File: config.mk
export PLATFORM = asap7
export DESIGN_NAME = usb_packet_buffer_controller
export DESIGN_NICKNAME = d
export VERILOG_FILES = /design/src/rtl/usb_packet_buffer_controller.sv
export SDC_FILE = /design/constraint.sdc
export NUM_CORES = 1
export LEC_CHECK = 0
export BUFFER_PORTS_ARGS = -buffer_cell BUFx2_ASAP7_75t_R
export CORE_MARGIN = 3
export CORE_UTILIZATION = 46
export CORNER = BC
export DETAILED_ROUTE_END_ITERATION = 10
export GPL_TIMING_DRIVEN = 0
export PLACE_DENSITY = 0.85
export SLEW_MARGIN = 20
export SYNTH_ARGS = -nofsm -noshare
export SYNTH_HDL_FRONTEND = slang
export SYNTH_SLANG_ARGS = --single-unit
File: constraint.sdc
# times in ps, capacitances in fF
create_clock -name clock48 -period 250 [get_ports clock48]
set_clock_uncertainty 10 [all_clocks]
set_input_delay 25 -clock clock48 [delete_from_list [all_inputs] [get_ports clock48]]
set_output_delay 25 -clock clock48 [all_outputs]
set_load 0.5 [all_outputs]
File: src/rtl/usb_packet_buffer_controller.sv
// usb_packet_buffer_controller
//
// Owns a two-bank packet RAM (2 x 256 words). The USB receiver fills one bank
// while the CPU drains the other; banks cycle FREE -> FILLING -> READY -> FREE.
// The single RAM port is shared: a USB write always wins, and a CPU read is
// granted only when the port is idle and no read is outstanding.
//
// Ports:
//   clock48, reset                      48 MHz clock, async active-high reset
//   usb_start/usb_write/usb_end         receiver packet framing and word strobe
//   usb_write_index, usb_write_data     word position and value
//   usb_accept                          write bank is FREE (combinational)
//   cpu_read_request/index              level request for one word of the CPU bank
//   cpu_read_ready, cpu_read_data       one-cycle completion pulse and word
//   cpu_release                         CPU is done with the current packet
//   packet_interrupt, packet_length     packet waiting / its word count
//   dropped_count                       saturating count of dropped packets
//   ram_enable/write/address/write_data RAM port, address = {bank, index}
//   ram_read_data                       RAM read data, one cycle after enable
module usb_packet_buffer_controller #(
  parameter int WORD_INDEX_WIDTH = 8,
  parameter int DATA_WIDTH       = 32
) (
  input  logic                        clock48,
  input  logic                        reset,
  input  logic                        usb_start,
  input  logic                        usb_write,
  input  logic [WORD_INDEX_WIDTH-1:0] usb_write_index,
  input  logic [DATA_WIDTH-1:0]       usb_write_data,
  input  logic                        usb_end,
  output logic                        usb_accept,
  input  logic                        cpu_read_request,
  input  logic [WORD_INDEX_WIDTH-1:0] cpu_read_index,
  output logic                        cpu_read_ready,
  output logic [DATA_WIDTH-1:0]       cpu_read_data,
  input  logic                        cpu_release,
  output logic                        packet_interrupt,
  output logic [WORD_INDEX_WIDTH:0]   packet_length,
  output logic [7:0]                  dropped_count,
  output logic                        ram_enable,
  output logic                        ram_write,
  output logic [WORD_INDEX_WIDTH:0]   ram_address,
  output logic [DATA_WIDTH-1:0]       ram_write_data,
  input  logic [DATA_WIDTH-1:0]       ram_read_data
);

  localparam int LEN_W = WORD_INDEX_WIDTH + 1;

  typedef enum logic [1:0] {
    BANK_FREE    = 2'd0,
    BANK_FILLING = 2'd1,
    BANK_READY   = 2'd2
  } bank_state_t;

  bank_state_t           bank_state  [2];
  logic [LEN_W-1:0]      bank_length [2];
  logic                  write_bank;
  logic                  read_bank;
  logic [7:0]            drop_count;
  logic                  irq;
  logic                  rd_vld_p1;
  logic [DATA_WIDTH-1:0] rd_data_p1;

  logic write_filling;
  logic write_free;
  logic write_access;
  logic read_bank_ready;
  logic read_grant;

  function automatic logic [7:0] sat_inc8(input logic [7:0] v);
    return (v == 8'hFF) ? v : v + 8'd1;
  endfunction

  // Packet length is the highest index written plus one; 256 fits in LEN_W bits.
  function automatic logic [LEN_W-1:0] len_extend(input logic [LEN_W-1:0] cur,
                                                  input logic [WORD_INDEX_WIDTH-1:0] idx);
    logic [LEN_W-1:0] ext;
    ext = {1'b0, idx} + LEN_W'(1);
    return (ext > cur) ? ext : cur;
  endfunction

  assign write_filling   = (bank_state[write_bank] == BANK_FILLING);
  assign write_free      = (bank_state[write_bank] == BANK_FREE);
  assign write_access    = usb_write && write_filling;
  assign read_bank_ready = (bank_state[read_bank] == BANK_READY);
  // rd_vld_p1 blocks a second grant during the completion cycle, while the
  // CPU is still holding its request before it sees cpu_read_ready.
  assign read_grant      = cpu_read_request && !usb_write && !rd_vld_p1 && read_bank_ready;

  assign usb_accept       = write_free;
  assign packet_length    = bank_length[read_bank];
  assign packet_interrupt = irq;
  assign dropped_count    = drop_count;
  assign cpu_read_ready   = rd_vld_p1;
  // Data is live from the RAM on the completion cycle and held afterwards.
  assign cpu_read_data    = rd_vld_p1 ? ram_read_data : rd_data_p1;

  // ---- p0: RAM port request (combinational, forced idle during reset) ----
  always_comb begin
    ram_enable     = 1'b0;
    ram_write      = 1'b0;
    ram_address    = '0;
    ram_write_data = '0;
    if (!reset) begin
      if (write_access) begin
        ram_enable     = 1'b1;
        ram_write      = 1'b1;
        ram_address    = {write_bank, usb_write_index};
        ram_write_data = usb_write_data;
      end else if (read_grant) begin
        ram_enable  = 1'b1;
        ram_address = {read_bank, cpu_read_index};
      end
    end
  end

  // ---- p1: bank sequencing, read completion, interrupt ----
  always_ff @(posedge clock48 or posedge reset) begin
    if (reset) begin
      bank_state[0]  <= BANK_FREE;
      bank_state[1]  <= BANK_FREE;
      bank_length[0] <= '0;
      bank_length[1] <= '0;
      write_bank     <= 1'b0;
      read_bank      <= 1'b0;
      drop_count     <= 8'd0;
      irq            <= 1'b0;
      rd_vld_p1      <= 1'b0;
      rd_data_p1     <= '0;
    end else begin
      irq       <= read_bank_ready;
      rd_vld_p1 <= read_grant;
      if (rd_vld_p1) begin
        rd_data_p1 <= ram_read_data;
      end

      // Start is judged on the pre-release state, so a start that coincides
      // with the release of the write bank is still a drop.
      if (usb_start) begin
        if (write_free) begin
          bank_state[write_bank]  <= BANK_FILLING;
          bank_length[write_bank] <= '0;
        end else if (bank_state[write_bank] == BANK_READY) begin
          drop_count <= sat_inc8(drop_count);
        end
      end

      if (write_access) begin
        bank_length[write_bank] <= len_extend(bank_length[write_bank], usb_write_index);
      end

      if (usb_end && write_filling) begin
        bank_state[write_bank] <= BANK_READY;
        write_bank             <= ~write_bank;
      end

      // A READY read bank can never be the FILLING write bank, so this and
      // the end-of-packet update never touch the same bank in one cycle.
      if (cpu_release && read_bank_ready) begin
        bank_state[read_bank] <= BANK_FREE;
        read_bank             <= ~read_bank;
      end
    end
  end

endmodule

==> qor.csv, run 1 <==
metric,value,unit
pin count of the biggest net entering global routing,76,
Reg2Reg Depth,10,
Syn. warnings,1,
Top Ports,182,
final setup fails,59,
total track usage,7.65,%
Fmax,3420,MHz
CP startpoint kind,flip-flop,
CP cell instances,"BUFx6f, BUFx12f, AND2x4, AO32x1, OA211x2, OR3x2, AND3x4, NAND2x2, AO22x2, AO222x2",
violated checks,setup timing,
CP required,272,ps
Pins Over Slew Limit,0,
Finished Layout Cells,859,
Leak,57.9,nW
Layout area overhead,58.1,%
drt first pass iters,4,
global-route wire length before repair,2910,um
Port-buffer cells,180,
WL M2,590,um
post-route ant nets,0,
vias in the first global route,5311,
most frequent cells in the layout,"BUFx2 (216), DFFASRHQNx1 (66), TIEHIx1 (66)",
Die Footprint,303,um^2
pwr dens,30000,nW/um^2
Fin. Hold Viols,0,
CTS buffer count,9,
Hold Crit Depth,3,
DRT iter0 DRCs,127,
max_cap viols,0,
Psw,0.00105,W
internal power,0.00179,W
worst hold endpoint,bank_length[10],
DR vias,5835,
worst reg2reg path startpoint,write_bank,
DP HPWL,1510,um
DR vias/cell,6.79,
Placer Congestion,0.549,
Reg2Reg Setup Slack,-42,ps
Clock Latency Late Sink,46,ps
die height,17.4,um
Flop pwr share,27.5,%
CTS tree,done,
WL final,2200,um
DP Worst Slack,-30.4,ps
Die Wd,17.4,um
post-synthesis cell area,59.9,um^2
clk buf depth,2,
Design Power,0.00284,W
setup ws final,-42.1,ps
overflow left after global routing,0,
"most common cell after layout, fill and taps aside",BUFx2,
Sw Ratio,37.1,%
Worst Setup End Kind,flip-flop,
htree depth,3,
clock share of power,12.0,%
hold path startpoint,usb_write_index[1],
Clock transition at path regs,16,ps
DR top layer,M5,
root buf cell,BUFx4,
fin crit share,117,%
min Tclk post-route,292,ps
Worst Tran Pin Value,61.3,ps
Crit Path Max Fanout,8,
Setup Crit Path Kind,reg -> reg,
slowest cell on the critical path,DFFASRHQNx1,
FP Rows,41,
CP max stage delay,48,ps
outcome,"complete, but fails checks",
Synth cell types,41,
Crit path max-delay family,compound AO/OA/AOI/OAI gates,
Worst R2R End,bank_length[2],
worst path arrival time,315,ps
# diodes,0,
layout cell share with drive strength beyond 1,57.4,%
Initial Util,47.7,%
post-synthesis sequential area ratio,41.8,%
relative slew slack,80.8,%
Setup TNS,-1878,ps
Core Area,126,um^2
cell count after synthesis,413,
nets@finish,859,
#FFs+latches synth,66,
# DRC,0,
syn_area_per_cell,0.145,um^2
M4 WL,361,um
CTS sink count,66,
hold crit path type,in -> reg,
peak supply drop,8.56,mV
wire length on M3,1050,um
RSZ-0062 raised after global routing,yes,
Post-Place Cells,740,
post-detailed-route wirelength per cell,2.56,um
CP bufs+invs,2,
combinational power share,60.5,%
## worst max-delay path by stage
stage,startpoint,end,slack [ps],depth (start not counted)
CTS,write_bank,bank_length[2],-36,10
floorplan,write_bank,bank_length[0],-10,9
global placement,write_bank,bank_length[11],-28,9
finish,write_bank,bank_length[2],-42,10
detailed placement,write_bank,bank_length[11],-30,9
global route,write_bank,bank_length[2],-46,10
## power groups by stage
stage | Clock [W] | Combinational (W) | Sequential (W)
6_report | 0.000341 | 0.00172 | 0.000781
5_1_grt | 0.000355 | 0.00179 | 0.000789
4_1_cts | 0.000342 | 0.00152 | 0.000779
3_5_place_dp | 0 | 0.00139 | 0.000794
3_3_place_gp | 0 | 0.00136 | 0.000788
2_1_floorplan | 0 | 0.000979 | 0.000778
## layer usage
metal / GRT usage [%] / vias up
M7: 0 / -
M6: 0 / 0
M5: 4.27 / 0
M4: 4.37 / 137
M3: 15.6 / 554
M2: 13.2 / 3072
M1: - / 2072
## Yosys cell counts (all sizes together)
cell type	count	area (um^2)
OA211	4	0.467
XNOR2	13	2.08
AO222	8	1.40
AO32	9	1.05
NAND3	2	0.321
OR4	2	0.204
NOR3	1	0.160
OA22	1	0.146
AO21	15	1.33
AND2	49	4.34
OR3	9	0.816
NOR2	13	1.14
XOR2	6	0.962
OA21	20	2.04
INV	37	1.62
TIEHI	1	0.0437
AO211	1	0.233
AND4	6	0.627
DFFASRHQN	66	25.0
AND3	7	0.846
OAI22	2	0.292
AO22	2	0.292
AOI21	11	1.28
AND5	3	0.525
AO221	8	1.17
BUF	20	1.74
OR2	3	0.262
AOI22	2	0.292
NAND2	56	4.96
MAJ	2	0.262
OAI21	34	3.97
## state kept, by name, indices dropped and copies added, names as in the netlist
signal,count
dropped_count,8
bank_state,4
packet_interrupt,1
write_bank,1
cpu_read_ready,1
bank_length,18
rd_data_p1,32
read_bank,1
## worst min-delay path, delay by kind of cell
family          cells  cell delay [ps]
xor+xnor            1               19
compound gates      1               16
buf+inv             1               11
## stage by stage
stage | area [um^2] | hold WS (ps) | util [%]
6_report | 94.7 | 3.02 | 75.4
5_1_grt | 94.7 | 1.59 | 75.4
4_1_cts | 87.4 | 2.13 | 69.6
3_5_place_dp | 78.3 | 26.7 | 62.4
3_3_place_gp | 78.3 | 26.3 | 62.4
2_1_floorplan | 62.8 | 16.5 | -
## cell type report
type	instances	area, um^2
multi-input combinational	290	33.8
fill	500	30.8
sequential	66	25.0
timing repair buffer	283	24.6
tie	66	2.89
tap	82	2.39
buffer	19	2.29
clock buffer	14	1.87
inverter	37	1.68
clock inverter	2	0.175
## logic make-up after synthesis
logic type	share of synthesized area (%)
AO/OA/AOI/OAI	23.3
XOR/XNOR	5.09
adder cells (fa/ha/maj)	0.438
buffers and inverters	5.60
flip-flops	41.8
other	0.0730
AND/OR/NAND/NOR	23.7
## repair_timing
item | in CTS | in global routing
hold endpoints to repair | 38 | 8
setup buffers | 12 | 14
endpoints found under the setup margin | 62 | 91
cloned | 1 | 6
pin swaps | 10 | 46
hold buffers | 69 | 1
resized for setup | 30 | 127
Power figures use the tool's default switching activity.
==> run 2, diff against run 1 <==
--- a/config.mk
+++ b/config.mk
@@ -12,6 +12,7 @@
 export DETAILED_ROUTE_END_ITERATION = 10
 export GPL_TIMING_DRIVEN = 0
 export PLACE_DENSITY = 0.85
+export RECOVER_POWER = 100
 export SLEW_MARGIN = 20
 export SYNTH_ARGS = -nofsm -noshare
 export SYNTH_HDL_FRONTEND = slang
==> qor.csv, run 2 (synthesis results as in run 1) <==
metric,value,unit
Crit Path Max Fanout,8,
htree depth,3,
WL M2,591,um
most frequent cells in the layout,"BUFx2 (218), DFFASRHQNx1 (66), TIEHIx1 (66)",
max reg flops,32,
Placer Congestion,0.549,
CP startpoint kind,flip-flop,
hold crit path type,in -> reg,
setup ws final,-42.5,ps
Clock Latency Late Sink,46,ps
DR vias,5898,
pwr dens,30100,nW/um^2
die height,17.4,um
# diodes,0,
worst path arrival time,315,ps
overflow left after global routing,0,
CTS sink count,66,
RSZ-0062 raised after global routing,yes,
Leak,57.4,nW
Initial Util,47.7,%
fin crit share,117,%
Reg2Reg Setup Slack,-42,ps
Clock transition at path regs,16,ps
post-detailed-route wirelength per cell,2.56,um
FP Rows,41,
Design Power,0.00284,W
Fin Hold WS,2.85,ps
nets@finish,859,
Worst Tran Pin Value,108,ps
total track usage,7.65,%
layout cell share with drive strength beyond 1,57.3,%
M4 WL,356,um
WL final,2200,um
Worst Setup End Kind,flip-flop,
post-route ant nets,0,
Die Footprint,303,um^2
DP HPWL,1510,um
DP Worst Slack,-30.4,ps
min Tclk post-route,292,ps
Pins Over Slew Limit,0,
Die Wd,17.4,um
"most common cell after layout, fill and taps aside",BUFx2,
DRT iter0 DRCs,118,
drt first pass iters,4,
DR vias/cell,6.87,
CP required,272,ps
vias in the first global route,5311,
Fmax,3420,MHz
peak supply drop,8.56,mV
Port-buffer cells,180,
wire length on M3,1050,um
Top Ports,182,
Largest Register,rd_data_p1,
max_cap viols,0,
root buf cell,BUFx4,
pin count of the biggest net entering global routing,76,
Setup Crit Path Kind,reg -> reg,
final setup fails,60,
Layout area overhead,57.3,%
clk buf depth,2,
Core Area,126,um^2
global-route wire length before repair,2910,um
outcome,"complete, but fails checks",
CTS buffer count,9,
violated checks,setup timing,
Fin. Hold Viols,0,
relative slew slack,66.3,%
CTS tree,done,
# DRC,0,
## run 2: worst paths after layout
path                                         start         endpoint  cells after the start
worst max-delay path                    write_bank   bank_length[2]                     10
worst max register to register          write_bank   bank_length[2]                     10
min in group asynchronous                    reset    bank_state[2]                      4
worst min-delay path            usb_write_index[1]  bank_length[10]                      3
max in group asynchronous                    reset   rd_data_p1[31]                      6
worst min register to register      rd_data_p1[15]   rd_data_p1[15]                      1
## run 2: cell type report
cell class / instances / area [um^2]
multi-input combinational: 290 / 33.8
inverter: 37 / 1.66
clock inverter: 2 / 0.175
tap: 82 / 2.39
timing repair buffer: 283 / 24.1
tie: 66 / 2.89
clock buffer: 14 / 1.87
fill: 507 / 31.3
buffer: 19 / 2.29
sequential: 66 / 25.0
## run 2: critical path, stage by stage (launching register included)
cell and delay [ps]:
DFFASRHQNx1 48, BUFx6f 19, BUFx12f 14, AND2x4 15, AO32x1 22, OA211x2 27, OR3x2 28, AND3x4 22
NAND2x2 14, AO22x2 29, AO222x2 25
## run 2: power breakdown
part	total, W	switching (W)	internal, W	leakage (nW)
Clock	0.000341	0.000147	0.000194	1.70
Sequential	0.000781	0.000134	0.000647	7.54
Combinational	0.00172	0.000771	0.000944	48.1
Total	0.00284	0.00105	0.00178	57.4
## run 2: metrics by stage
| step | cells | area [um^2] | setup TNS (ps) | utilization [%] |
|---|---|---|---|---|
| floorplan | 478 | 62.8 | -143 | - |
| global placement | 740 | 78.3 | -1037 | 62.4 |
| detailed placement | 740 | 78.3 | -1077 | 62.4 |
| CTS | 838 | 87.4 | -1926 | 69.6 |
| global route | 859 | 94.2 | -2355 | 75.0 |
| finish | 859 | 94.2 | -1905 | 75.0 |
## run 2: metal layers
layer / up-vias / global-route usage, % / part of all wire [%]
M1: 2072 / - / -
M2: 3119 / 13.2 / 27
M3: 562 / 15.6 / 48
M4: 145 / 4.37 / 16
M5: 0 / 4.27 / 8.9
M6: 0 / 0 / 0
M7: - / 0 / 0
## run 2: timing repair
item,4_1_cts,5_1_grt
pin swaps,10,46
gates resized for setup,30,127
endpoints found under the setup margin,62,91
hold buffers,69,1
endpoints found under the hold margin,38,8
setup buffers,12,14
cloned,1,6
==> run 3, diff against run 2 <==
--- a/config.mk
+++ b/config.mk
@@ -5,13 +5,13 @@
 export SDC_FILE = /design/constraint.sdc
 export NUM_CORES = 1
 export LEC_CHECK = 0
-export BUFFER_PORTS_ARGS = -buffer_cell BUFx2_ASAP7_75t_R
-export CORE_MARGIN = 3
-export CORE_UTILIZATION = 46
+export CORE_MARGIN = 2
+export CORE_UTILIZATION = 50
 export CORNER = BC
 export DETAILED_ROUTE_END_ITERATION = 10
+export DONT_BUFFER_PORTS = 1
 export GPL_TIMING_DRIVEN = 0
-export PLACE_DENSITY = 0.85
+export PLACE_DENSITY = 0.76
 export RECOVER_POWER = 100
 export SLEW_MARGIN = 20
 export SYNTH_ARGS = -nofsm -noshare
==> qor.csv, run 3 (synthesis results as in run 1) <==
metric,value,unit
hold crit path type,in -> reg,
vias in the first global route,4723,
# diodes,0,
worst path arrival time,311,ps
drt first pass iters,4,
fin crit share,115,%
DR vias/cell,7.01,
wire length on M3,835,um
Finished Layout Cells,719,
nets@finish,723,
CP startpoint kind,flip-flop,
peak supply drop,15.6,mV
DR top layer,M5,
most frequent cells in the layout,"BUFx2 (136), DFFASRHQNx1 (66), TIEHIx1 (66)",
WL M2,552,um
Flop pwr share,30.9,%
violated checks,setup timing,
internal power,0.00155,W
Die Wd,14.9,um
Worst Tran Pin Value,238,ps
Reg2Reg Setup Slack,-38,ps
overflow left after global routing,0,
DP HPWL,1220,um
setup ws final,-38.4,ps
Leak,42.4,nW
outcome,"complete, but fails checks",
Placer Congestion,0.556,
FP Rows,39,
CP cell instances,"BUFx6f, BUFx6f, AND2x4, AO32x1, OA211x2, OR3x2, AND3x4, AO21x1, AOI21x1, AO222x2",
total track usage,9.12,%
final setup fails,66,
CP required,273,ps
Initial Util,52.4,%
pwr dens,32100,nW/um^2
root buf cell,BUFx4,
Fmax,3470,MHz
DR vias,5042,
post-route ant nets,0,
Layout area overhead,31.5,%
Setup Crit Path Kind,reg -> reg,
RSZ-0062 raised after global routing,yes,
CP bufs+invs,2,
CP most frequent cell,BUFx6f,
Fin. Hold Viols,0,
post-detailed-route wirelength per cell,2.45,um
layout cell share with drive strength beyond 1,47.7,%
Psw,0.000975,W
die height,14.9,um
Clock Latency Late Sink,47,ps
Port-buffer cells,0,
Crit Path Max Fanout,8,
"most common cell after layout, fill and taps aside",BUFx2,
Top Ports,182,
global-route wire length before repair,2620,um
Largest Register,rd_data_p1,
M4 WL,252,um
WL final,1760,um
pin count of the biggest net entering global routing,76,
DP Worst Slack,-28.9,ps
max reg flops,32,
Die Footprint,223,um^2
Fin Hold WS,3.50,ps
slowest cell on the critical path,DFFASRHQNx1,
Post-Place Cells,556,
CP max stage delay,53,ps
Sw Ratio,38.6,%
# DRC,0,
Core Area,114,um^2
combinational power share,57.2,%
htree depth,3,
min Tclk post-route,288,ps
CTS sink count,66,
Clock transition at path regs,18,ps
clock share of power,11.9,%
CTS tree,done,
Pins Over Slew Limit,0,
relative slew slack,25.7,%
CTS buffer count,9,
max_cap viols,0,
Design Power,0.00253,W
Final Util,68.9,%
clk buf depth,2,
Crit path max-delay family,compound AO/OA/AOI/OAI gates,
DRT iter0 DRCs,124,
Worst Setup End Kind,flip-flop,
run 3: changes by cell type in the layout (fill, tap and decap cells not counted), sizes merged:
cell	delta
INV	+3
BUF	-139
run 3: per-layer routing:
metal | global-route usage, % | up-vias
M1 | - | 1800
M2 | 17.9 | 2657
M3 | 17.9 | 459
M4 | 5.06 | 126
M5 | 4.07 | 0
M6 | 0 | 0
M7 | 0 | -
run 3: worst min-delay path, stage by stage:
cell,delay (ps)
AND2x2,15
OR2x2,17
AO221x1,16
run 3: metrics by stage:
step / TNS [ps] / instance area [um^2]
final: -1798 / 78.7
after global routing: -2139 / 78.7
after CTS: -1373 / 78.1
after detailed placement: -608 / 65.1
after global placement: -571 / 65.1
after floorplan: -143 / 62.8
run 3: area by class of cell:
type | instances | area (um^2)
clock inverters | 5 | 0.437
tie cells | 66 | 2.89
repair buffers | 146 | 11.2
inverters | 37 | 1.65
fillers | 534 | 35.5
well taps | 78 | 2.27
multi-input cells | 290 | 31.8
plain buffers | 20 | 2.08
flip-flops and latches | 66 | 25.0
clock buffers | 11 | 1.33
run 3: what timing repair did:
item | in CTS | in global routing
setup endpoints to repair | 61 | 62
cloned | 5 | 0
setup buffers | 15 | 5
pin swaps | 9 | 2
endpoints found under the hold margin | 56 | 4
hold buffers | 119 | 3
resized for setup | 32 | 3
run 3: worst paths after layout:
check,startpoint,end,depth (start not counted)
worst max-delay path,write_bank,bank_length[1],10
worst min-delay path,usb_write_index[3],bank_length[12],3
worst max register to register,write_bank,bank_length[1],10
worst min register to register,dropped_count[7],dropped_count[7],1
max in group asynchronous,reset,rd_data_p1[0],2
min in group asynchronous,reset,bank_state[2],2
run 3: power by group through the flow:
stage | registers (W) | clock network, W | logic, W
floorplan | 0.000778 | 0 | 0.000979
global placement | 0.000790 | 0 | 0.00110
detailed placement | 0.000793 | 0 | 0.00111
CTS | 0.000779 | 0.000303 | 0.00141
global route | 0.000790 | 0.000318 | 0.00151
finish | 0.000781 | 0.000300 | 0.00144
